This design was run with modified .lib files in place of the original ASAP7 PDK's. Gate delays, capacitances and power were changed (see the excerpt below), so these are not the results of the original ASAP7. The PDK's .lef, .gds and wire RC files are unchanged.

--- config.mk ---
export PLATFORM = asap7
export DESIGN_NAME = clock_ctrl
export DESIGN_NICKNAME = d
export VERILOG_FILES = /design/src/rtl/clock_defs.sv /design/src/rtl/bcd_time_counter.sv /design/src/rtl/clock_ctrl.sv
export SDC_FILE = /design/constraint.sdc
export NUM_CORES = 1
export LEC_CHECK = 0
export BUFFER_PORTS_ARGS = -buffer_cell BUFx2_ASAP7_75t_R
export CORE_MARGIN = 1
export CORE_UTILIZATION = 45
export CORNER = TC
export DETAILED_ROUTE_END_ITERATION = 10
export GPL_TIMING_DRIVEN = 0
export PLACE_DENSITY = 0.62
export SLEW_MARGIN = 20
export SYNTH_ARGS = -nofsm -noshare
export SYNTH_HDL_FRONTEND = slang
export SYNTH_SLANG_ARGS = --single-unit
export TC_NLDM_LIB_FILES = /design/modified/asap7sc7p5t_AO_RVT_TT_nldm_211120.lib /design/modified/asap7sc7p5t_INVBUF_RVT_TT_nldm_220122.lib /design/modified/asap7sc7p5t_OA_RVT_TT_nldm_211120.lib /design/modified/asap7sc7p5t_SIMPLE_RVT_TT_nldm_211120.lib /design/modified/asap7sc7p5t_SEQ_RVT_TT_nldm_220123.lib
export TNS_END_PERCENT = 5
--- constraint.sdc ---
# times in ps, capacitances in fF
create_clock -name clk256 -period 480 [get_ports clk256]
set_input_delay 48 -clock clk256 [delete_from_list [all_inputs] [get_ports clk256]]
set_output_delay 48 -clock clk256 [all_outputs]
set_load 1 [all_outputs]
--- src/rtl/clock_defs.sv ---
// Shared definitions for the alarm clock controller: key codes, states,
// timeouts, HH:MM limits and BCD helpers.
package clock_defs;

    typedef enum logic [1:0] {
        SHOW_TIME  = 2'd0,
        KEY_ENTRY  = 2'd1,
        SHOW_ALARM = 2'd2
    } state_e;

    localparam logic [3:0] BCD_DIGIT_MAX  = 4'd9;
    localparam logic [3:0] KEY_LOAD_TIME  = 4'hA;
    localparam logic [3:0] KEY_LOAD_ALARM = 4'hB;
    localparam logic [3:0] KEY_SHOW_ALARM = 4'hC;
    localparam logic [3:0] KEY_FAST       = 4'hD;
    localparam logic [3:0] KEY_STOP       = 4'hE;

    localparam logic [3:0] ENTRY_TIMEOUT = 4'd10;
    localparam logic [3:0] ALARM_TIMEOUT = 4'd4;
    localparam logic [3:0] SEC_MAX       = 4'd15;

    localparam logic [7:0] HH_MAX = 8'h23;
    localparam logic [7:0] MM_MAX = 8'h59;

    // Two-digit BCD increment without range wrap; callers handle the limit.
    function automatic logic [7:0] bcd_inc8(input logic [7:0] v);
        if (v[3:0] == BCD_DIGIT_MAX) begin
            return {v[7:4] + 4'd1, 4'd0};
        end
        return {v[7:4], v[3:0] + 4'd1};
    endfunction

    // Unit digits must be real BCD so the numeric limit compare is meaningful.
    function automatic logic hhmm_valid(input logic [15:0] v);
        return (v[11:8] <= BCD_DIGIT_MAX) && (v[3:0] <= BCD_DIGIT_MAX) &&
               (v[15:8] <= HH_MAX) && (v[7:0] <= MM_MAX);
    endfunction

endpackage

--- src/rtl/bcd_time_counter.sv ---
// HH:MM BCD time register with load and minute increment; load wins over
// increment so a freshly loaded time is never advanced in the same cycle.
module bcd_time_counter
    import clock_defs::*;
(
    input  logic        clk256,
    input  logic        reset,
    input  logic        load_en,
    input  logic [15:0] load_val,
    input  logic        inc,
    output logic [15:0] time_next
);

    logic [15:0] time_q;
    logic [15:0] time_d;

    always_comb begin
        time_d = time_q;
        if (load_en) begin
            time_d = load_val;
        end else if (inc) begin
            if (time_q[7:0] == MM_MAX) begin
                time_d[7:0] = 8'h00;
                if (time_q[15:8] == HH_MAX) begin
                    time_d[15:8] = 8'h00;
                end else begin
                    time_d[15:8] = bcd_inc8(time_q[15:8]);
                end
            end else begin
                time_d[7:0] = bcd_inc8(time_q[7:0]);
            end
        end
    end

    always_ff @(posedge clk256 or negedge reset) begin
        if (!reset) begin
            time_q <= 16'h0000;
        end else begin
            time_q <= time_d;
        end
    end

    // The parent registers its display and alarm compare from the next value.
    assign time_next = time_d;

endmodule

--- src/rtl/clock_ctrl.sv ---
// Alarm clock controller: keypad FSM, entry buffer, alarm register, entry and
// alarm-view timeouts, fast-mode toggle and alarm annunciator.
module clock_ctrl
    import clock_defs::*;
(
    input  logic        clk256,
    input  logic        reset,
    input  logic        one_second,
    input  logic        one_minute,
    input  logic        key_valid,
    input  logic [3:0]  key_code,
    input  logic        alarm_enable,
    output logic        fast_mode,
    output logic [15:0] disp_bcd,
    output logic [1:0]  disp_sel,
    output logic        sound_alarm
);

    state_e      state_q, state_d;
    logic [15:0] buf_q, buf_d;
    logic [15:0] alarm_q, alarm_d;
    logic [3:0]  sec_q, sec_d;
    logic        fast_q, fast_d;
    logic        sound_q, sound_d;
    logic [15:0] disp_bcd_q, disp_bcd_d;
    logic [1:0]  disp_sel_q, disp_sel_d;

    logic        time_load;
    logic [15:0] time_next;
    logic        stop_key;
    logic        alarm_hit;

    bcd_time_counter u_time (
        .clk256    (clk256),
        .reset     (reset),
        .load_en   (time_load),
        .load_val  (buf_q),
        .inc       (one_minute),
        .time_next (time_next)
    );

    always_comb begin
        state_d   = state_q;
        buf_d     = buf_q;
        alarm_d   = alarm_q;
        fast_d    = fast_q;
        time_load = 1'b0;
        stop_key  = 1'b0;
        if (key_valid) begin
            if (key_code <= BCD_DIGIT_MAX) begin
                state_d = KEY_ENTRY;
                buf_d   = (state_q == KEY_ENTRY) ? {buf_q[11:0], key_code}
                                                 : {12'h000, key_code};
            end else begin
                case (key_code)
                    KEY_LOAD_TIME: begin
                        if (state_q == KEY_ENTRY) begin
                            state_d   = SHOW_TIME;
                            buf_d     = 16'h0000;
                            time_load = hhmm_valid(buf_q);
                        end
                    end
                    KEY_LOAD_ALARM: begin
                        if (state_q == KEY_ENTRY) begin
                            state_d = SHOW_TIME;
                            buf_d   = 16'h0000;
                            if (hhmm_valid(buf_q)) alarm_d = buf_q;
                        end
                    end
                    KEY_SHOW_ALARM: begin
                        if (state_q == SHOW_TIME)       state_d = SHOW_ALARM;
                        else if (state_q == SHOW_ALARM) state_d = SHOW_TIME;
                    end
                    KEY_FAST: fast_d   = ~fast_q;
                    KEY_STOP: stop_key = 1'b1;
                    default: ;
                endcase
            end
        end else if (state_q == KEY_ENTRY && sec_q >= ENTRY_TIMEOUT) begin
            state_d = SHOW_TIME;
            buf_d   = 16'h0000;
        end else if (state_q == SHOW_ALARM && sec_q >= ALARM_TIMEOUT) begin
            state_d = SHOW_TIME;
        end
    end

    // Inactivity counter: any key or any state change restarts the timeout.
    always_comb begin
        sec_d = sec_q;
        if (key_valid || state_d != state_q) begin
            sec_d = 4'd0;
        end else if (one_second && sec_q != SEC_MAX) begin
            sec_d = sec_q + 4'd1;
        end
    end

    // A match on a time update beats the minute clear; STOP and disarm beat all.
    assign alarm_hit = alarm_enable && (time_load || one_minute) && (time_next == alarm_q);

    always_comb begin
        sound_d = sound_q;
        if (stop_key || !alarm_enable) begin
            sound_d = 1'b0;
        end else if (alarm_hit) begin
            sound_d = 1'b1;
        end else if (one_minute) begin
            sound_d = 1'b0;
        end
    end

    always_comb begin
        disp_sel_d = state_d;
        case (state_d)
            KEY_ENTRY:  disp_bcd_d = buf_d;
            SHOW_ALARM: disp_bcd_d = alarm_d;
            default:    disp_bcd_d = time_next;
        endcase
    end

    always_ff @(posedge clk256 or negedge reset) begin
        if (!reset) begin
            state_q    <= SHOW_TIME;
            buf_q      <= 16'h0000;
            alarm_q    <= 16'h0000;
            sec_q      <= 4'd0;
            fast_q     <= 1'b0;
            sound_q    <= 1'b0;
            disp_bcd_q <= 16'h0000;
            disp_sel_q <= 2'd0;
        end else begin
            state_q    <= state_d;
            buf_q      <= buf_d;
            alarm_q    <= alarm_d;
            sec_q      <= sec_d;
            fast_q     <= fast_d;
            sound_q    <= sound_d;
            disp_bcd_q <= disp_bcd_d;
            disp_sel_q <= disp_sel_d;
        end
    end

    assign fast_mode   = fast_q;
    assign sound_alarm = sound_q;
    assign disp_bcd    = disp_bcd_q;
    assign disp_sel    = disp_sel_q;

endmodule
--- asap7_excerpts/config.mk ---
# Excerpt of asap7/config.mk
# A value set with ?= is a default, which the design's own settings replace.
export DONT_USE_CELLS          = *x1p*_ASAP7* *xp*_ASAP7*
export DONT_USE_CELLS          += SDF* ICG*
export MIN_ROUTING_LAYER       ?= M2
export MIN_CLK_ROUTING_LAYER   ?= M4
export MAX_ROUTING_LAYER       ?= M7
--- asap7_excerpts/tech.lef ---
# Excerpt of asap7/lef/asap7_tech_1x_201209.lef
LAYER M1
  TYPE ROUTING ;
  DIRECTION VERTICAL ;
  PITCH 0.036 ;
  WIDTH 0.018 ;
END M1
LAYER M2
  TYPE ROUTING ;
  DIRECTION HORIZONTAL ;
  WIDTH 0.018 ;
  PITCH 0.045 0.036 ;
END M2
LAYER M3
  TYPE ROUTING ;
  DIRECTION VERTICAL ;
  PITCH 0.036 ;
  WIDTH 0.018 ;
END M3
LAYER M4
  TYPE ROUTING ;
  DIRECTION HORIZONTAL ;
  PITCH 0.048 ;
  WIDTH 0.024 ;
END M4
LAYER M5
  TYPE ROUTING ;
  DIRECTION VERTICAL ;
  PITCH 0.048 ;
  WIDTH 0.024 ;
END M5
LAYER M6
  TYPE ROUTING ;
  DIRECTION HORIZONTAL ;
  PITCH 0.064 ;
  WIDTH 0.032 ;
END M6
LAYER M7
  TYPE ROUTING ;
  DIRECTION VERTICAL ;
  PITCH 0.064 ;
  WIDTH 0.032 ;
  TYPE ROUTING ;
  DIRECTION VERTICAL ;
END M7
# Excerpt of asap7/lef/asap7sc7p5t_28_R_1x_220121a.lef
SITE asap7sc7p5t
  CLASS CORE ;
  SIZE 0.054 BY 0.270 ;
END asap7sc7p5t
--- asap7_excerpts/setRC.tcl ---
# Excerpt of asap7/setRC.tcl
# Resistance in kohm and capacitance in fF, per um of wire. Final timing uses extracted values instead.
set_layer_rc -layer M2 -resistance 4.62311E-02 -capacitance 1.84542E-01
set_layer_rc -layer M3 -resistance 3.63251E-02 -capacitance 1.53955E-01
set_layer_rc -layer M4 -resistance 2.03083E-02 -capacitance 1.89434E-01
set_layer_rc -layer M5 -resistance 1.93005E-02 -capacitance 1.71593E-01
set_layer_rc -layer M6 -resistance 1.18619E-02 -capacitance 1.76146E-01
set_layer_rc -layer M7 -resistance 1.25311E-02 -capacitance 1.47030E-01
set_wire_rc -signal -resistance 3.23151E-02 -capacitance 1.73323E-01
set_wire_rc -clock -resistance 5.13971E-02 -capacitance 1.44549E-01
--- asap7_excerpts/modified/cells.lib ---
/* modified .lib (not the original values) */
/* An excerpt, not the whole library; the values are the modified ones that the flow read. Cells:
   for some kinds of gate, the type with the most instances after synthesis of the first run. Some
   cells of the worst setup path after layout of the first run are included. Delay tables are given
   for some arcs of that path, cut to the rows and columns near its slews and loads. Where several
   tables fit an arc's edges, the slowest sets its delay; tables that set no delay on this path are
   left out. Further tables are examples, with their first few index points only. Units and nominal
   conditions, the same in each file, are given once. Everything else is left out. */
/* /design/modified/asap7sc7p5t_AO_RVT_TT_nldm_211120.lib (modified) */
library (asap7sc7p5t_AO_RVT_TT_nldm_211120) {
  delay_model : table_lookup;
  capacitive_load_unit (1,ff);
  leakage_power_unit : "1pW";
  time_unit : "1ps";
  voltage_unit : "1V";
  nom_voltage : 0.7;
  lu_table_template (delay_template_7x7_x1) {
    variable_1 : input_net_transition;
    variable_2 : total_output_net_capacitance;
  }
  cell (AO21x1_ASAP7_75t_R) {
    area : 0.08748;
    leakage_power () {
      value : 169.866;
    }
    pin (Y) {
      direction : output;
      function : "(A1 * A2) + (B)";
    }
    pin (A1) {
      direction : input;
      capacitance : 0.394778;
    }
    pin (A2) {
      direction : input;
      capacitance : 0.404714;
    }
    pin (B) {
      direction : input;
      capacitance : 0.405223;
    }
  }
  cell (AO31x2_ASAP7_75t_R) {
    area : 0.23328;
    pin (Y) {
      direction : output;
      function : "(A1 * A2 * A3) + (B)";
      timing () {
        related_pin : "A1";
        timing_sense : positive_unate;
        timing_type : combinational;
        cell_rise (delay_template_7x7_x1) {
          index_1 ("10, 20, 40");
          index_2 ("1.44, 2.88, 5.76");
          values ( \
            "17.5379, 20.469, 25.5576", \
            "19.936, 22.8638, 27.9455", \
            "23.85, 26.8156, 31.9864" \
          );
        }
      }
    }
    pin (A1) {
      direction : input;
      capacitance : 0.786368;
    }
    pin (A2) {
      direction : input;
      capacitance : 0.731967;
    }
    pin (A3) {
      direction : input;
      capacitance : 0.724661;
    }
    pin (B) {
      direction : input;
      capacitance : 0.64736;
    }
  }
}
/* /design/modified/asap7sc7p5t_INVBUF_RVT_TT_nldm_220122.lib (modified) */
library (asap7sc7p5t_INVBUF_RVT_TT_nldm_211120) {
  lu_table_template (delay_template_7x7_x1) {
    variable_1 : input_net_transition;
    variable_2 : total_output_net_capacitance;
  }
  power_lut_template (power_template_7x7_x1) {
    variable_1 : input_transition_time;
    variable_2 : total_output_net_capacitance;
  }
  cell (BUFx2_ASAP7_75t_R) {
    area : 0.0729;
    leakage_power () {
      value : 126.876;
    }
    pin (Y) {
      direction : output;
      function : "A";
      timing () {
        related_pin : "A";
        timing_sense : positive_unate;
        timing_type : combinational;
        cell_fall (delay_template_7x7_x1) {
          index_1 ("5, 10, 20");
          index_2 ("1.44, 2.88, 5.76");
          values ( \
            "23.4556, 27.3275, 34.0112", \
            "25.596, 29.4954, 36.1799", \
            "30.2696, 34.0603, 40.6597" \
          );
        }
      }
      internal_power () {
        related_pin : "A";
        rise_power (power_template_7x7_x1) {
          index_1 ("5, 10, 20");
          index_2 ("1.44, 2.88, 5.76");
          values ( \
            "0.135559, 0.142041, 0.147895", \
            "0.132715, 0.13866, 0.145289", \
            "0.126798, 0.130592, 0.134849" \
          );
        }
      }
    }
    pin (A) {
      direction : input;
      capacitance : 0.400709;
    }
  }
  cell (INVx1_ASAP7_75t_R) {
    area : 0.04374;
    leakage_power () {
      value : 39.3923;
    }
    pin (Y) {
      direction : output;
      function : "!A";
      timing () {
        related_pin : "A";
        timing_sense : negative_unate;
        timing_type : combinational;
        cell_rise (delay_template_7x7_x1) {
          index_1 ("5, 10");
          index_2 ("0.72, 1.44");
          values ( \
            "5.59479, 7.97141", \
            "7.04648, 9.40888" \
          );
        }
      }
      internal_power () {
        related_pin : "A";
        rise_power (power_template_7x7_x1) {
          index_1 ("5, 10");
          index_2 ("0.72, 1.44");
          values ( \
            "0.0936135, 0.0960629", \
            "0.0895025, 0.0918133" \
          );
        }
      }
    }
    pin (A) {
      direction : input;
      capacitance : 0.626127;
    }
  }
}
/* /design/modified/asap7sc7p5t_OA_RVT_TT_nldm_211120.lib (modified) */
library (asap7sc7p5t_OA_RVT_TT_nldm_211120) {
  lu_table_template (delay_template_7x7_x1) {
    variable_1 : input_net_transition;
    variable_2 : total_output_net_capacitance;
  }
  cell (OA21x2_ASAP7_75t_R) {
    area : 0.10206;
    leakage_power () {
      value : 138.701;
    }
    pin (Y) {
      direction : output;
      function : "(A1 * B) + (A2 * B)";
      timing () {
        related_pin : "B";
        timing_sense : positive_unate;
        timing_type : combinational;
        when : "(A1 * !A2)";
        cell_fall (delay_template_7x7_x1) {
          index_1 ("40, 80");
          index_2 ("1.44, 2.88, 5.76");
          values ( \
            "32.3697, 35.9019, 41.9033", \
            "41.9393, 45.7408, 51.9889" \
          );
        }
      }
    }
    pin (A1) {
      direction : input;
      capacitance : 0.515856;
    }
    pin (A2) {
      direction : input;
      capacitance : 0.543949;
    }
    pin (B) {
      direction : input;
      capacitance : 0.532568;
    }
  }
}
/* /design/modified/asap7sc7p5t_SIMPLE_RVT_TT_nldm_211120.lib (modified) */
library (asap7sc7p5t_SIMPLE_RVT_TT_nldm_211120) {
  lu_table_template (delay_template_7x7_x1) {
    variable_1 : input_net_transition;
    variable_2 : total_output_net_capacitance;
  }
  cell (AND2x2_ASAP7_75t_R) {
    area : 0.08748;
    leakage_power () {
      value : 239.658;
    }
    pin (Y) {
      direction : output;
      function : "(A * B)";
    }
    pin (A) {
      direction : input;
      capacitance : 0.425327;
    }
    pin (B) {
      direction : input;
      capacitance : 0.463163;
    }
  }
  cell (AND5x2_ASAP7_75t_R) {
    area : 0.2916;
    pin (Y) {
      direction : output;
      function : "(A * B * C * D * E)";
      timing () {
        related_pin : "E";
        timing_sense : positive_unate;
        timing_type : combinational;
        cell_rise (delay_template_7x7_x1) {
          index_1 ("10, 20");
          index_2 ("5.76, 11.52");
          values ( \
            "39.1292, 49.2352", \
            "40.5858, 50.6925" \
          );
        }
      }
    }
    pin (A) {
      direction : input;
      capacitance : 0.877725;
    }
    pin (B) {
      direction : input;
      capacitance : 0.835094;
    }
    pin (C) {
      direction : input;
      capacitance : 0.86048;
    }
    pin (D) {
      direction : input;
      capacitance : 0.833904;
    }
    pin (E) {
      direction : input;
      capacitance : 0.822742;
    }
  }
  cell (NAND2x1_ASAP7_75t_R) {
    area : 0.08748;
    leakage_power () {
      value : 85.7614;
    }
    pin (Y) {
      direction : output;
      function : "(!A) + (!B)";
      timing () {
        related_pin : "A";
        timing_sense : negative_unate;
        timing_type : combinational;
        cell_rise (delay_template_7x7_x1) {
          index_1 ("5, 10, 20");
          index_2 ("0.72, 1.44");
          values ( \
            "9.85825, 12.6742", \
            "11.4879, 14.3963", \
            "14.9632, 17.8168" \
          );
        }
      }
    }
    pin (A) {
      direction : input;
      capacitance : 0.742637;
    }
    pin (B) {
      direction : input;
      capacitance : 0.742748;
    }
  }
  cell (NOR2x1_ASAP7_75t_R) {
    area : 0.08748;
    leakage_power () {
      value : 75.4978;
    }
    pin (Y) {
      direction : output;
      function : "(!A * !B)";
      timing () {
        related_pin : "A";
        timing_sense : negative_unate;
        timing_type : combinational;
        cell_fall (delay_template_7x7_x1) {
          index_1 ("10, 20, 40");
          index_2 ("0.72, 1.44, 2.88");
          values ( \
            "12.9945, 16.0571, 21.9666", \
            "16.9396, 20.3692, 26.4085", \
            "22.4554, 27.2675, 34.8006" \
          );
        }
      }
    }
    pin (A) {
      direction : input;
      capacitance : 0.901224;
    }
    pin (B) {
      direction : input;
      capacitance : 0.915462;
    }
  }
  cell (OR3x1_ASAP7_75t_R) {
    area : 0.08748;
    leakage_power () {
      value : 162.998;
    }
    pin (Y) {
      direction : output;
      function : "(A) + (B) + (C)";
    }
    pin (A) {
      direction : input;
      capacitance : 0.621084;
    }
    pin (B) {
      direction : input;
      capacitance : 0.580715;
    }
    pin (C) {
      direction : input;
      capacitance : 0.581015;
    }
  }
  cell (OR4x1_ASAP7_75t_R) {
    area : 0.10206;
    pin (Y) {
      direction : output;
      function : "(A) + (B) + (C) + (D)";
      timing () {
        related_pin : "D";
        timing_sense : positive_unate;
        timing_type : combinational;
        cell_fall (delay_template_7x7_x1) {
          index_1 ("10, 20, 40, 80");
          index_2 ("2.88, 5.76");
          values ( \
            "68.1604, 83.7441", \
            "70.8177, 86.3915", \
            "75.565, 91.1341", \
            "83.016, 98.8394" \
          );
        }
      }
    }
    pin (A) {
      direction : input;
      capacitance : 0.625984;
    }
    pin (B) {
      direction : input;
      capacitance : 0.579448;
    }
    pin (C) {
      direction : input;
      capacitance : 0.575166;
    }
    pin (D) {
      direction : input;
      capacitance : 0.595594;
    }
  }
  cell (TIEHIx1_ASAP7_75t_R) {
    area : 0.04374;
    leakage_power () {
      value : 0.806686;
    }
    pin (H) {
      direction : output;
      function : "1";
    }
  }
  cell (XNOR2x2_ASAP7_75t_R) {
    area : 0.16038;
    leakage_power () {
      value : 193.96;
    }
    pin (Y) {
      direction : output;
      function : "(A * B) + (!A * !B)";
    }
    pin (A) {
      direction : input;
      capacitance : 0.807304;
    }
    pin (B) {
      direction : input;
      capacitance : 0.780489;
    }
  }
  cell (XOR2x2_ASAP7_75t_R) {
    area : 0.16038;
    pin (Y) {
      direction : output;
      function : "(A * !B) + (!A * B)";
      timing () {
        related_pin : "B";
        timing_sense : negative_unate;
        timing_type : combinational;
        when : "A";
        cell_rise (delay_template_7x7_x1) {
          index_1 ("10, 20");
          index_2 ("1.44, 2.88, 5.76");
          values ( \
            "49.6986, 55.195, 64.6053", \
            "54.7221, 60.2178, 69.6561" \
          );
        }
      }
    }
    pin (A) {
      direction : input;
      capacitance : 0.764295;
    }
    pin (B) {
      direction : input;
      capacitance : 0.806786;
    }
  }
}
/* /design/modified/asap7sc7p5t_SEQ_RVT_TT_nldm_220123.lib (modified) */
library (asap7sc7p5t_SEQ_RVT_TT_nldm_220123) {
  lu_table_template (delay_template_7x7) {
    variable_1 : input_net_transition;
    variable_2 : total_output_net_capacitance;
  }
  power_lut_template (passive_power_template_7x1) {
    variable_1 : input_transition_time;
  }
  cell (DFFASRHQNx1_ASAP7_75t_R) {
    area : 0.37908;
    leakage_power () {
      value : 320.296;
    }
    pin (QN) {
      direction : output;
      function : "IQN";
      timing () {
        related_pin : "CLK";
        timing_sense : non_unate;
        timing_type : rising_edge;
        cell_rise (delay_template_7x7) {
          index_1 ("20, 40");
          index_2 ("0.72, 1.44");
          values ( \
            "49.0385, 53.5644", \
            "53.8923, 58.4044" \
          );
        }
      }
    }
    pin (CLK) {
      direction : input;
      capacitance : 0.333287;
      internal_power () {
        when : "(!D * !RESETN * !SETN * !QN)";
        rise_power (passive_power_template_7x1) {
          index_1 ("5, 10, 20");
          values ( \
            "0.320417, 0.31693, 0.311074" \
          );
        }
      }
    }
    pin (D) {
      direction : input;
      capacitance : 0.404409;
    }
    pin (RESETN) {
      direction : input;
      capacitance : 0.532649;
    }
    pin (SETN) {
      direction : input;
      capacitance : 0.777204;
    }
    ff (IQN,IQNN) {
      clear : "!SETN";
      clocked_on : "CLK";
      next_state : "!D";
      preset : "!RESETN";
    }
  }
}
(results with the modified .lib)
# ---- After elaboration in Yosys (flattened, before gate mapping)
# Index checks and enable logic that the tools add are counted.
dict set report word_totals {
  ff_bits 72
  input_bits 10
  output_inout_bits 20
  word_cells 105
}
dict set report classes {
  add_sub_neg 5
  magnitude_cmp 7
  n_eq_ne 16
  muxes 50
  n_bitwise 2
  reduce_logical 17
}
# cell count
set op_table {}
lappend op_table {{$mux W16} 13}
lappend op_table {{$mux W8} 7}
lappend op_table {{$pmux W16 S2} 1}
lappend op_table {{$eq A4 B4 Y1 const B} 7}
lappend op_table {{$add A4 B1 Y4 const B} 5}
lappend op_table {{$mux W1} 19}
lappend op_table {{$eq A16 B16 Y1} 1}
lappend op_table {{$mux W2} 7}
lappend op_table {{$le A4 B4 Y1 const B} 3}
lappend op_table {{$eq A8 B6 Y1 const B} 1}
lappend op_table {{$eq A8 B7 Y1 const B} 1}
lappend op_table {{$le A8 B6 Y1 const B} 1}
lappend op_table {{$le A8 B7 Y1 const B} 1}
lappend op_table {{$logic_and A1 B1 Y1} 8}
lappend op_table {{$mux W4} 2}
lappend op_table {{$eq A2 B1 Y1 const B} 2}
lappend op_table {{$eq A2 B2 Y1 const B} 2}
lappend op_table {{$ge A4 B3 Y1 const B} 1}
lappend op_table {{$ge A4 B4 Y1 const B} 1}
lappend op_table {{$ne A4 B4 Y1 const B} 1}
lappend op_table {{$pmux W2 S2} 1}
lappend op_table {{$logic_or A1 B1 Y1} 3}
lappend op_table {{$reduce_and A3 Y1} 1}
lappend op_table {{$reduce_bool A3 Y1} 1}
lappend op_table {{other kinds (6)} 7}

# ---- Logic depth before layout (Yosys ltp)
# Gate-level depths: netlist of the first run.
dict set report logic_depth {
  ltp_word 18
  ltp_mapped 12
  mapped_depth_nobuf 9
}

# ---- Hierarchy
# From an unflattened synthesis of the first run, not the netlist that was laid out.
dict set report hier_totals {
  hier_cells 467
  area_unflattened_um2 66.631
}
# module n_inst cells_per_inst area_per_inst_um2 seq_area_each_um2
set modules_own_cells {}
lappend modules_own_cells {clock_ctrl 1 339 49.980 21.228}
lappend modules_own_cells {bcd_time_counter 1 128 16.650 6.065}

# ---- Least setup slack after synthesis of the first run
# OpenSTA, ideal clock, no wires.
dict set report synth_timing {
  kind {flip-flop to flip-flop}
  from {register u_time.time_q[1]}
  to {register sound_q, in the netlist sound_alarm}
  arrival_ps 404.8
  setup_slack_ps 59.0
  stages_incl_launch_ff 9
  n_path_buf 1
  synth_period_minus_slack_ps 421.0
  cell_sequence {DFFASRHQNx1 > INVx2 > OR5x2 > OR4x2 > OA211x2 > BUFx6f > XOR2x2 > AND5x2 > AO31x2}
}
# item line
set synth_rtl {}
lappend synth_rtl {{start: declaration} bcd_time_counter.sv:14} ;# logic [15:0] time_q;
lappend synth_rtl {{start signal: assignment} bcd_time_counter.sv:39} ;# time_q <= time_d;
lappend synth_rtl {{$eq A8 B7 Y1 *} bcd_time_counter.sv:22} ;# if (time_q[7:0] == MM_MAX) begin
lappend synth_rtl {{$mux W8 *} bcd_time_counter.sv:22}
lappend synth_rtl {{$mux W16 *} bcd_time_counter.sv:21} ;# end else if (inc) begin
lappend synth_rtl {{$mux W16 *} bcd_time_counter.sv:19} ;# if (load_en) begin
lappend synth_rtl {{named net time_next[14]} clock_ctrl.sv:29} ;# logic [15:0] time_next;
lappend synth_rtl {{$eq A16 B16 Y1 *} clock_ctrl.sv:98} ;# assign alarm_hit = alarm_enable && (time_load || one_minute) && (time_next == alarm_q);
lappend synth_rtl {{$logic_and A1 B1 Y1 *} clock_ctrl.sv:98}
lappend synth_rtl {{$mux W1} clock_ctrl.sv:104} ;# end else if (alarm_hit) begin
lappend synth_rtl {{$mux W1} clock_ctrl.sv:102} ;# if (stop_key || !alarm_enable) begin
lappend synth_rtl {{end signal: assignment} clock_ctrl.sv:136} ;# sound_q <= sound_d;
lappend synth_rtl {{end: declaration} clock_ctrl.sv:24} ;# logic sound_q, sound_d;
# Mark *: on every way through the listed nets, which the timed path passes. The rest lies on a longest branch. The select of a mux whose other input is x is not followed.
# A chain may end at the register's enable or synchronous reset.

# ---- Worst setup path after layout of the first run
dict set report layout_timing {
  from {register buf_q[6]}
  to {register sound_q, in the netlist sound_alarm}
}
dict set report layout_between {
  elab_chain_cells 11
}
# item line
set layout_rtl {}
lappend layout_rtl {{start: declaration} clock_ctrl.sv:20} ;# logic [15:0] buf_q, buf_d;
lappend layout_rtl {{start signal: assignment} clock_ctrl.sv:132} ;# buf_q <= buf_d;
lappend layout_rtl {{$le A8 B7 Y1 *} clock_defs.sv:36} ;# (v[15:8] <= HH_MAX) && (v[7:0] <= MM_MAX);
lappend layout_rtl {{$logic_and A1 B1 Y1 *} clock_defs.sv:36}
lappend layout_rtl {{$mux W1 *} clock_ctrl.sv:57} ;# if (state_q == KEY_ENTRY) begin
lappend layout_rtl {{$mux W1 *} clock_ctrl.sv:55} ;# case (key_code)
lappend layout_rtl {{$mux W1 *} clock_ctrl.sv:50} ;# if (key_code <= BCD_DIGIT_MAX) begin
lappend layout_rtl {{$mux W1 *} clock_ctrl.sv:49} ;# if (key_valid) begin
lappend layout_rtl {{$mux W16 *} bcd_time_counter.sv:19}
lappend layout_rtl {{named net time_next[5]} clock_ctrl.sv:29}
lappend layout_rtl {{$eq A16 B16 Y1 *} clock_ctrl.sv:98}
lappend layout_rtl {{$logic_and A1 B1 Y1 *} clock_ctrl.sv:98}
lappend layout_rtl {{$mux W1} clock_ctrl.sv:104}
lappend layout_rtl {{$mux W1} clock_ctrl.sv:102}
# Mark *: on every way through the listed nets, which the timed path passes. The rest lies on a longest branch.

# ---- The excerpt's cells in the synthesized netlist of the first run
# lib_cell count total_area_um2
set synth_cell_usage {}
lappend synth_cell_usage {DFFASRHQNx1 72 27.294}
lappend synth_cell_usage {INVx1 64 2.799}
lappend synth_cell_usage {BUFx2 47 3.426}
lappend synth_cell_usage {NAND2x1 30 2.624}
lappend synth_cell_usage {AO21x1 28 2.449}
lappend synth_cell_usage {OA21x2 23 2.347}
lappend synth_cell_usage {AND2x2 18 1.575}
lappend synth_cell_usage {XNOR2x2 12 1.925}
lappend synth_cell_usage {NOR2x1 12 1.050}
lappend synth_cell_usage {OR3x1 12 1.050}
lappend synth_cell_usage {XOR2x2 10 1.604}
lappend synth_cell_usage {OR4x1 6 0.612}
lappend synth_cell_usage {AO31x2 4 0.933}
lappend synth_cell_usage {AND5x2 1 0.292}
lappend synth_cell_usage {TIEHIx1 1 0.044}
lappend synth_cell_usage {{other types (26)} 131 15.965}
lappend synth_cell_usage {{all cells} 471 65.989}

# ---- Cell delays on the worst setup path of the routed design of the first run
# Extracted parasitics: loads include the wires, and delays are computed at the effective capacitance, not at the whole load.
dict set report layout_launch {
  kind {flip-flop to flip-flop}
  launch_clk_at_ps 78.0
}
# lib_cell pins edge_in_out wire_delay_in_ps in_slew_ps output_load_fF arc_delay_ps
set layout_arcs {}
lappend layout_arcs {DFFASRHQNx1 {CLK to QN} {rise to rise} 0.0 26.3 0.47 49.0}
lappend layout_arcs {BUFx2 {A to Y} {rise to rise} 0.0 14.0 5.78 37.3}
lappend layout_arcs {NOR2x1 {A to Y} {rise to fall} 0.9 38.1 1.33 25.8}
lappend layout_arcs {OR4x1 {D to Y} {fall to fall} 0.1 25.7 2.97 72.4}
lappend layout_arcs {OR4x2 {D to Y} {fall to fall} 0.5 42.5 5.68 89.4}
lappend layout_arcs {OA21x2 {B to Y} {fall to fall} 1.4 48.0 1.01 33.2}
lappend layout_arcs {AO21x1 {B to Y} {fall to fall} 0.2 11.1 0.42 16.9}
lappend layout_arcs {BUFx2 {A to Y} {fall to fall} 0.0 6.5 2.03 25.6}
lappend layout_arcs {XOR2x2 {B to Y} {fall to rise} 0.1 14.9 1.27 51.5}
lappend layout_arcs {AND5x2 {E to Y} {rise to rise} 0.2 17.1 1.06 31.9}
lappend layout_arcs {AO31x2 {A1 to Y} {rise to rise} 0.1 11.5 0.48 16.0}
dict set report layout_path_end {
  arrival_ps 530.3
  t_required_ps 543.9
  setup_slack_ps 13.6
}

(results with the modified .lib)
==> results.tsv, run 1 <==
metric	value	unit
status	completed	
fin_util	53.7	%
grt_max_degree	29	
cp.required	544	ps
m2Wirelength	587	µm
synth-xor-area-share	5.61	%
async_flop_share	100	%
clk_pin_slew	26	ps
clockBufferDepth	2	
synth_flop_cell	DFFASRHQNx1	
place.gp.congestion	0.549	
drt-total-wl	1.46	mm
slowest_stage	OR4x2	
post-route-min-period	466	ps
cts_buffers	9	
synth_fa_ha_area_share	0	%
clockPowerShare	19.4	%
cp.arrival	530	ps
synth_comb_area_leader	compound AO/OA/AOI/OAI gates	
start_kind	flip-flop	
firstDrtPassIters	3	
seq_area	27.3	µm²
stdcell_area	76.9	µm²
r2r_start	buf_q[6]	
avgViaCountPerCell	7.04	
row_count	44	
die_w	14.1	µm
synth-seq-area-share	41.4	%
diodes	0	
gr-usage-all-layers	9.22	%
hold_viol_final	0	
syn_area_per_cell	0.140	µm²
area_growth	16.5	%
crit_path_end_kind	flip-flop	
ys_ff_latch	72	
final_nets	593	
cts_sinks	72	
h-tree-depth	3	
p_int	466	µW
grt_pass1_wl	2.25	mm
route.m4.wl	114	µm
min_period_over_period	97.2	%
p_switching	211	µW
synth.cell_area	66.0	µm²
r2r_setup_slack	14	ps
drive_gt1_share	34.8	%
drt_iter0_markers	121	
swShare	31.1	%
max_slew_margin	75.8	%
r2r_end	sound_alarm	
hp-class	primary input to async pin	
n_fill_cell	788	
dieArea	199	µm²
pwr-share-seq	41.9	%
drc_errors	0	
first_global_vias	4352	
postCtsSetupRepairBufs	0	
p_leak	59.1	nW
ant_nets	0	
p_comb_share	38.7	%
critical_path_class	flip-flop to flip-flop	
power_density	8800	nW/µm²
grt_overflow	0	
finalPower	676	µW
synth_cells	471	
crit_path_frequent_cell	BUFx2	
cts_tree	built	
synth-compound-area-share	23.9	%
crit_path_max_incr_delay	89	ps
port_buffers	26	
tightest_slew	77.5	ps
ir_drop	2.42	mV
r2r_cells	10	
rsz0062_at_grt	false	
die_height	14.1	µm
wl_per_cell	2.16	µm
maxCapViolations	0	
clk_latency	78	ps
io_pins	30	
fin_worst_skew	4.57	ps
synth-simple-area-share	18.7	%
crit_chain	BUFx2 > NOR2x1 > OR4x1 > OR4x2 > OA21x2 > AO21x1 > BUFx2 > XOR2x2 > AND5x2 > AO31x2	
coreArea	143	µm²
startpoint	buf_q[6]	
final.setup.tns	0	ps
yosys_warnings	1	
via_count	4753	
finalSetupViolCount	0	
netlist-cell-type-count	41	
place_area	74.2	µm²
critPathMaxFanout	6	
route.m3.wl	723	µm
layout_setup_ws	13.6	ps
initial_core_util	46.1	%
multi_input_area	31.9	µm²
cts-root-buf	BUFx4	
clock.fmax	2.14	GHz
slew_viol_final	0	
dp_slack	12.2	ps
dp_hpwl	1.11	mm
-- cell type report --
cell class | instances | share of cell area (%)
multi-input cells | 281 | 41.4
flip-flops and latches | 72 | 35.5
plain buffers | 52 | 5.14
tie cells | 72 | 4.10
inverters | 65 | 3.72
repair buffers | 30 | 3.51
well taps | 88 | 3.34
clock buffers | 15 | 3.24
-- sequential cells by signal, indices dropped and copies added (netlist names) --
signal,flops
sec_q,4
sound_alarm,1
alarm_q,16
fast_mode,1
disp_bcd,16
disp_sel,2
u_time.time_q,16
buf_q,16
-- critical path: cells and delay by family, from the launching register on --
family | cells | cell delay [ps]
simple gates | 4 | 220
compound gates | 3 | 66
buf+inv | 2 | 63
xor+xnor | 1 | 51
flops | 1 | 49
-- cells in the final DEF, fill, tap and decap left out, types with 15 or more instances in the layout --
master,Yosys,routed
INVx1,64,64
NAND2x1,30,30
BUFx2,47,74
DFFASRHQNx1,72,72
AO21x1,28,28
OA211x2,15,15
TIEHIx1,1,72
OAI22x1,16,16
OA21x2,23,23
AO22x1,16,16
AND2x2,18,18
-- power by group through the flow --
stage | sequential [mW] | clock, mW | combinational, mW
global route | 0.286 | 0.139 | 0.274
global placement | 0.288 | 0 | 0.256
floorplan | 0.284 | 0 | 0.219
CTS | 0.283 | 0.133 | 0.261
detailed placement | 0.289 | 0 | 0.260
finish | 0.283 | 0.131 | 0.262
-- worst max path at each step --
stage                        to  cells after the start
detailed placement  sound_alarm                     11
global route        sound_alarm                     10
floorplan           sound_alarm                      8
global placement    sound_alarm                     11
CTS                 sound_alarm                     10
finish              sound_alarm                     10
-- stage by stage --
step / std cells / hold slack, ps
after global placement: 656 / 57.7
after detailed placement: 658 / 57.8
after CTS: 675 / 12.7
final: 675 / 14.6
after floorplan: 542 / 29.6
after global routing: 675 / 10.5
-- layer usage --
layer | up-vias | GRT usage (%) | share of wire [%]
M1 | 1759 | - | -
M2 | 2710 | 21.8 | 40
M3 | 255 | 18.7 | 50
M4 | 29 | 1.70 | 7.8
M5 | 0 | 2.66 | 2.2
M6 | 0 | 0 | 0
M7 | - | 0 | 0
-- what timing repair did --
action	CTS	global route
resized for setup	0	1
setup endpoints to repair	0	1
hold endpoints to repair	17	0
hold buffers	2	0
-- Yosys cell counts (3+ instances only) --
library cell | n | area share [%]
OR2x2 | 9 | 1.2
OR4x2 | 4 | 0.71
DFFASRHQNx1 | 72 | 41
NOR2x1 | 12 | 1.6
BUFx3 | 3 | 0.40
AOI21x1 | 8 | 1.4
AND2x2 | 18 | 2.4
AO32x1 | 4 | 0.71
BUFx2 | 47 | 5.2
XOR2x2 | 10 | 2.4
NAND3x1 | 4 | 0.97
AND4x1 | 7 | 1.1
AO21x1 | 28 | 3.7
NAND2x1 | 30 | 4.0
OA22x2 | 5 | 1.1
AO31x2 | 4 | 1.4
OA211x2 | 15 | 2.7
OA21x2 | 23 | 3.6
OR4x1 | 6 | 0.93
OR3x1 | 12 | 1.6
AND5x1 | 8 | 1.4
OAI22x1 | 16 | 3.5
AO22x1 | 16 | 3.2
XNOR2x2 | 12 | 2.9
OR5x1 | 6 | 1.1
AND3x1 | 7 | 0.93
OAI21x1 | 8 | 1.4
INVx1 | 64 | 4.2
-- cells by family (layout without fill, tap and decap cells) --
| kind of cell | Yosys count | after routing |
|---|---|---|
| AOI/OAI and AO/OA | 132 | 132 |
| xor gates and xnor gates | 23 | 23 |
| buffers and inverters | 117 | 162 |
| DFF | 72 | 72 |
| other | 1 | 72 |
| and+or+nand+nor | 126 | 126 |
Power figures use the tool's default switching activity.
==> inputs of run 2 (changes only) <==
--- a/config.mk
+++ b/config.mk
@@ -5,12 +5,12 @@
 export SDC_FILE = /design/constraint.sdc
 export NUM_CORES = 1
 export LEC_CHECK = 0
+export ABC_CLOCK_PERIOD_IN_PS = 480
 export BUFFER_PORTS_ARGS = -buffer_cell BUFx2_ASAP7_75t_R
 export CORE_MARGIN = 1
 export CORE_UTILIZATION = 45
 export CORNER = TC
 export DETAILED_ROUTE_END_ITERATION = 10
-export GPL_TIMING_DRIVEN = 0
 export PLACE_DENSITY = 0.62
 export SLEW_MARGIN = 20
 export SYNTH_ARGS = -nofsm -noshare
(results with the modified .lib)
==> results.tsv, run 2 (synthesized netlist as in run 1, its figures left out) <==
metric	value	unit	change
power_density	8780	nW/µm²	-0.21%
clk_latency	78	ps	about the same
hp-class	primary input to flip-flop		
port_buffers	29		+12%
final_nets	548		-7.6%
cts_sinks	72		unchanged
dieArea	199	µm²	unchanged
cpLargestDelayFamily	simple AND/OR/NAND/NOR gates		
crit_buf_inv	1		-1
ir_drop	2.00	mV	-17%
use_m3	17.7	%	-1.1 points
wl_per_cell	2.30	µm	+6.4%
avgViaCountPerCell	7.42		+5.3%
rsz0062_at_grt	false		
hold_viol_final	0		unchanged
initial_core_util	46.1	%	unchanged
firstDrtPassIters	4		+1
crit_path_end_kind	flip-flop		
layout_common_cells	DFFASRHQNx1, TIEHIx1, INVx1, NAND2x1, BUFx2		
maxCapViolations	0		unchanged
startpoint	u_time.time_q[1]		
diodes	0		unchanged
cp.arrival	507	ps	-23 ps
r2r_start	u_time.time_q[1]		
grt_overflow	0		unchanged
max_slew_margin	29.4	%	-46 points
die_w	14.1	µm	unchanged
gr-usage-all-layers	9.10	%	-0.12 points
fin_worst_skew	4.02	ps	-0.553 ps
start_kind	flip-flop		
first_global_vias	4109		-5.6%
critical_path_class	flip-flop to flip-flop		
clk_pin_slew	24	ps	-2 ps
top_usage_layer	M2		
crit_chain	INVx2 > OR5x2 > OR4x2 > XNOR2x1 > OAI21x1 > OR2x2 > AND5x2 > AO31x2		
h-tree-depth	3		unchanged
grt_pass1_wl	2.20	mm	-2.1%
die_height	14.1	µm	unchanged
cts_buffers	9		unchanged
clockBufferDepth	2		unchanged
n_fill_cell	763		-3.2%
post-route-min-period	443	ps	-23.1 ps
place.gp.congestion	0.557		+1.5%
ctsResizeCount	0		unchanged
drive_gt1_share	29.3	%	-5.5 points
cp.required	544	ps	about the same
gr-usage-m4	1.76	%	+0.061 points
critPathMaxFanout	8		+2
tightest_slew	226	ps	+148 ps
grt_max_degree	50		+72%
min_period_over_period	92.4	%	-4.8 points
drt-total-wl	1.45	mm	-0.55%
worstHoldStart	key_code[3]		
status	completed		
hold_buffers	0		-2
fin_hold_ws	13.0	ps	-1.60 ps
cts-root-buf	BUFx4		
slowest_stage	OR5x2		
clock.fmax	2.26	GHz	+5.2%
final.setup.tns	0	ps	unchanged
ant_nets	0		unchanged
dp_hpwl	1.08	mm	-2.3%
area_growth	9.92	%	
drt_iter0_markers	114		-5.8%
crit_path_max_incr_delay	99	ps	+9 ps
p_leak	53.4	nW	-9.7%
io_pins	30		unchanged
postCtsSetupRepairBufs	0		unchanged
row_count	44		unchanged
slew_viol_final	0		unchanged
coreArea	143	µm²	unchanged
finalSetupViolCount	0		unchanged
cts_tree	built		
via_count	4679		-1.6%
grt_use_m2	22.1	%	+0.33 points
drc_errors	0		unchanged
[run 2: per-layer routing]
layer | routed length (µm) | vias up | part of all wire [%]
M7 | 0 | - | 0
M6 | 0 | 0 | 0
M5 | 37 | 0 | 2.6
M4 | 128 | 30 | 8.8
M3 | 703 | 290 | 49
M2 | 580 | 2689 | 40
M1 | - | 1670 | -
[run 2: report_power, final]
group / leakage, nW / switching (mW) / internal [mW]
Clock: 2.28 / 0.0491 / 0.0563
Sequential: 13.5 / 0.0426 / 0.248
Combinational: 37.6 / 0.115 / 0.125
Total: 53.4 / 0.207 / 0.430
[run 2: cell type report]
class,count,area [µm²],share of cell area (%)
Multi-Input combinational cell,281,31.8,43.9
Sequential cell,72,27.3,37.6
Tie cell,72,3.15,4.34
Timing Repair Buffer,37,2.87,3.96
Inverter,65,2.86,3.94
Tap cell,88,2.57,3.54
Clock buffer,15,1.90,2.61
Clock inverter,1,0.0583,0.0804
[run 2: path summary, 6_finish.rpt]
path / end / slack [ps] / cells past startpoint
max in group asynchronous: alarm_q[10] / 335 / 2
worst min-delay path: buf_q[3] / 13 / 2
worst min register to register: sec_q[3] / 57 / 1
worst max-delay path: sound_alarm / 37 / 8
min in group asynchronous: buf_q[6] / 22 / 1
worst max register to register: sound_alarm / 37 / 8
[run 2: stage by stage]
stage	total power [mW]	util, %	instances	instance area (µm²)	worst slack (ps)
3_3_place_gp	0.534	49.3	615	70.6	41.2
4_1_cts	0.638	50.7	631	72.5	40.9
3_5_place_dp	0.535	49.3	615	70.6	38.7
6_report	0.637	50.7	631	72.5	36.7
2_1_floorplan	0.502	-	542	69.1	59.0
5_1_grt	0.659	50.7	631	72.5	29.7
==> inputs of run 3 (changes only) <==
--- a/config.mk
+++ b/config.mk
@@ -11,7 +11,7 @@
 export CORE_UTILIZATION = 45
 export CORNER = TC
 export DETAILED_ROUTE_END_ITERATION = 10
-export PLACE_DENSITY = 0.62
+export PLACE_DENSITY = 0.61
 export SLEW_MARGIN = 20
 export SYNTH_ARGS = -nofsm -noshare
 export SYNTH_HDL_FRONTEND = slang
(results with the modified .lib)
==> results.tsv, run 3 (synthesized netlist as in run 1, its figures left out) <==
metric	value	unit	change
min_period_over_period	92.0	%	-0.38 points
clockBufferDepth	2		unchanged
m2Wirelength	566	µm	-2.4%
status	completed		
fin_worst_skew	4.49	ps	+0.467 ps
hold_viol_final	0		unchanged
row_count	44		unchanged
first_global_vias	4117		+0.19%
crit_cells	8		unchanged
diodes	0		unchanged
ant_nets	0		unchanged
fin_cells	633		+0.32%
clk_latency	79	ps	about the same
via_count	4580		-2.1%
r2r_setup_slack	38	ps	+2 ps
drt-total-wl	1.41	mm	-2.7%
start_kind	flip-flop		
dp_hpwl	1.06	mm	-2.5%
maxCapViolations	0		unchanged
area_growth	10.7	%	
drt_iter0_markers	107		-6.1%
drive_gt1_share	29.5	%	+0.26 points
grt_overflow	0		unchanged
hp-class	primary input to flip-flop		
cp.arrival	506	ps	about the same
wl_per_cell	2.23	µm	-3.0%
port_buffers	29		unchanged
crit_path_end_kind	flip-flop		
route.m4.wl	114	µm	-11%
final.setup.tns	0	ps	unchanged
p_leak	54.3	nW	+1.7%
critical_path_class	flip-flop to flip-flop		
grt_pass1_wl	2.21	mm	+0.55%
cts_buffers	9		unchanged
route.m3.wl	698	µm	-0.71%
coreArea	143	µm²	unchanged
finalSetupViolCount	0		unchanged
firstDrtPassIters	4		unchanged
dieArea	199	µm²	unchanged
rsz0062_at_grt	false		
cts-root-buf	BUFx4		
grt_max_degree	57		+14%
post-route-min-period	442	ps	-1.82 ps
cp.required	545	ps	about the same
hold_path_depth	2		unchanged
cts_sinks	72		unchanged
layout_common_cells	DFFASRHQNx1, TIEHIx1, INVx1, BUFx2, NAND2x1		
crit_buf_inv	1		unchanged
drc_errors	0		unchanged
r2r_cells	8		unchanged
tightest_slew	182	ps	-44.0 ps
clock.fmax	2.26	GHz	+0.41%
io_pins	30		unchanged
dp.cells	615		unchanged
h-tree-depth	3		unchanged
cpLargestDelayFamily	simple AND/OR/NAND/NOR gates		
power_density	8930	nW/µm²	+1.7%
clk_pin_slew	26	ps	+2 ps
die_height	14.1	µm	unchanged
cts_tree	built		
critPathMaxFanout	8		unchanged
place.gp.congestion	0.541		-3.0%
die_w	14.1	µm	unchanged
crit_chain	INVx2 > OR5x2 > OR4x2 > OR3x1 > AO21x1 > XNOR2x2 > AND3x1 > AO31x2		
slowest_stage	OR5x2		
crit_path_max_incr_delay	98	ps	about the same
slew_viol_final	0		unchanged
final_nets	550		+0.36%
initial_core_util	46.1	%	unchanged
gr-usage-all-layers	9.06	%	-0.040 points
avgViaCountPerCell	7.24		-2.4%
max_slew_margin	43.2	%	+14 points
ir_drop	1.90	mV	-5.2%
[run 3: per-layer routing]
metal / track usage [%] / share of wire, %
M7: 0 / 0
M2: 22.0 / 40
M6: 0 / 0
M5: 2.56 / 2.2
M4: 2.29 / 8.1
M3: 17.5 / 50
[run 3: final timing paths]
path	from	endpoint
max reg2reg	u_time.time_q[1]	sound_alarm
max in group asynchronous	reset	disp_bcd[7]
min reg2reg	sec_q[3]	sec_q[3]
max	u_time.time_q[1]	sound_alarm
min in group asynchronous	reset	buf_q[0]
min	key_code[3]	buf_q[3]
[run 3: layout make-up]
| type | count | area (µm²) |
|---|---|---|
| clock buffers | 15 | 2.26 |
| clock inverters | 1 | 0.0583 |
| fillers | 765 | 70.0 |
| inverters | 65 | 2.86 |
| multi-input cells | 281 | 31.8 |
| flip-flops and latches | 72 | 27.3 |
| well taps | 88 | 2.57 |
| tie cells | 72 | 3.15 |
| repair buffers | 39 | 3.02 |
[run 3: repair_timing]
| item | 4_1_cts | 5_1_grt |
|---|---|---|
| setup buffers | 0 | 0 |
| hold endpoints to repair | 16 | 0 |
| resized for setup | 0 | 0 |
| hold buffers | 2 | 0 |
[run 3: power breakdown]
group          internal (mW)  switching (mW)
Combinational          0.126           0.113
Clock                 0.0711          0.0523
Sequential             0.248          0.0413
[run 3: stage by stage]
stage               hold slack, ps  util [%]  area (µm²)  setup WS [ps]  power [mW]
finish                        12.0      51.1        73.0           38.5       0.652
global route                  4.28      51.1        73.0           26.7       0.677
CTS                           6.67      51.1        73.0           39.3       0.654
detailed placement            57.2      49.3        70.6           34.2       0.533
global placement              57.1      49.3        70.6           40.4       0.532
floorplan                     29.6         -        69.1           59.0       0.502
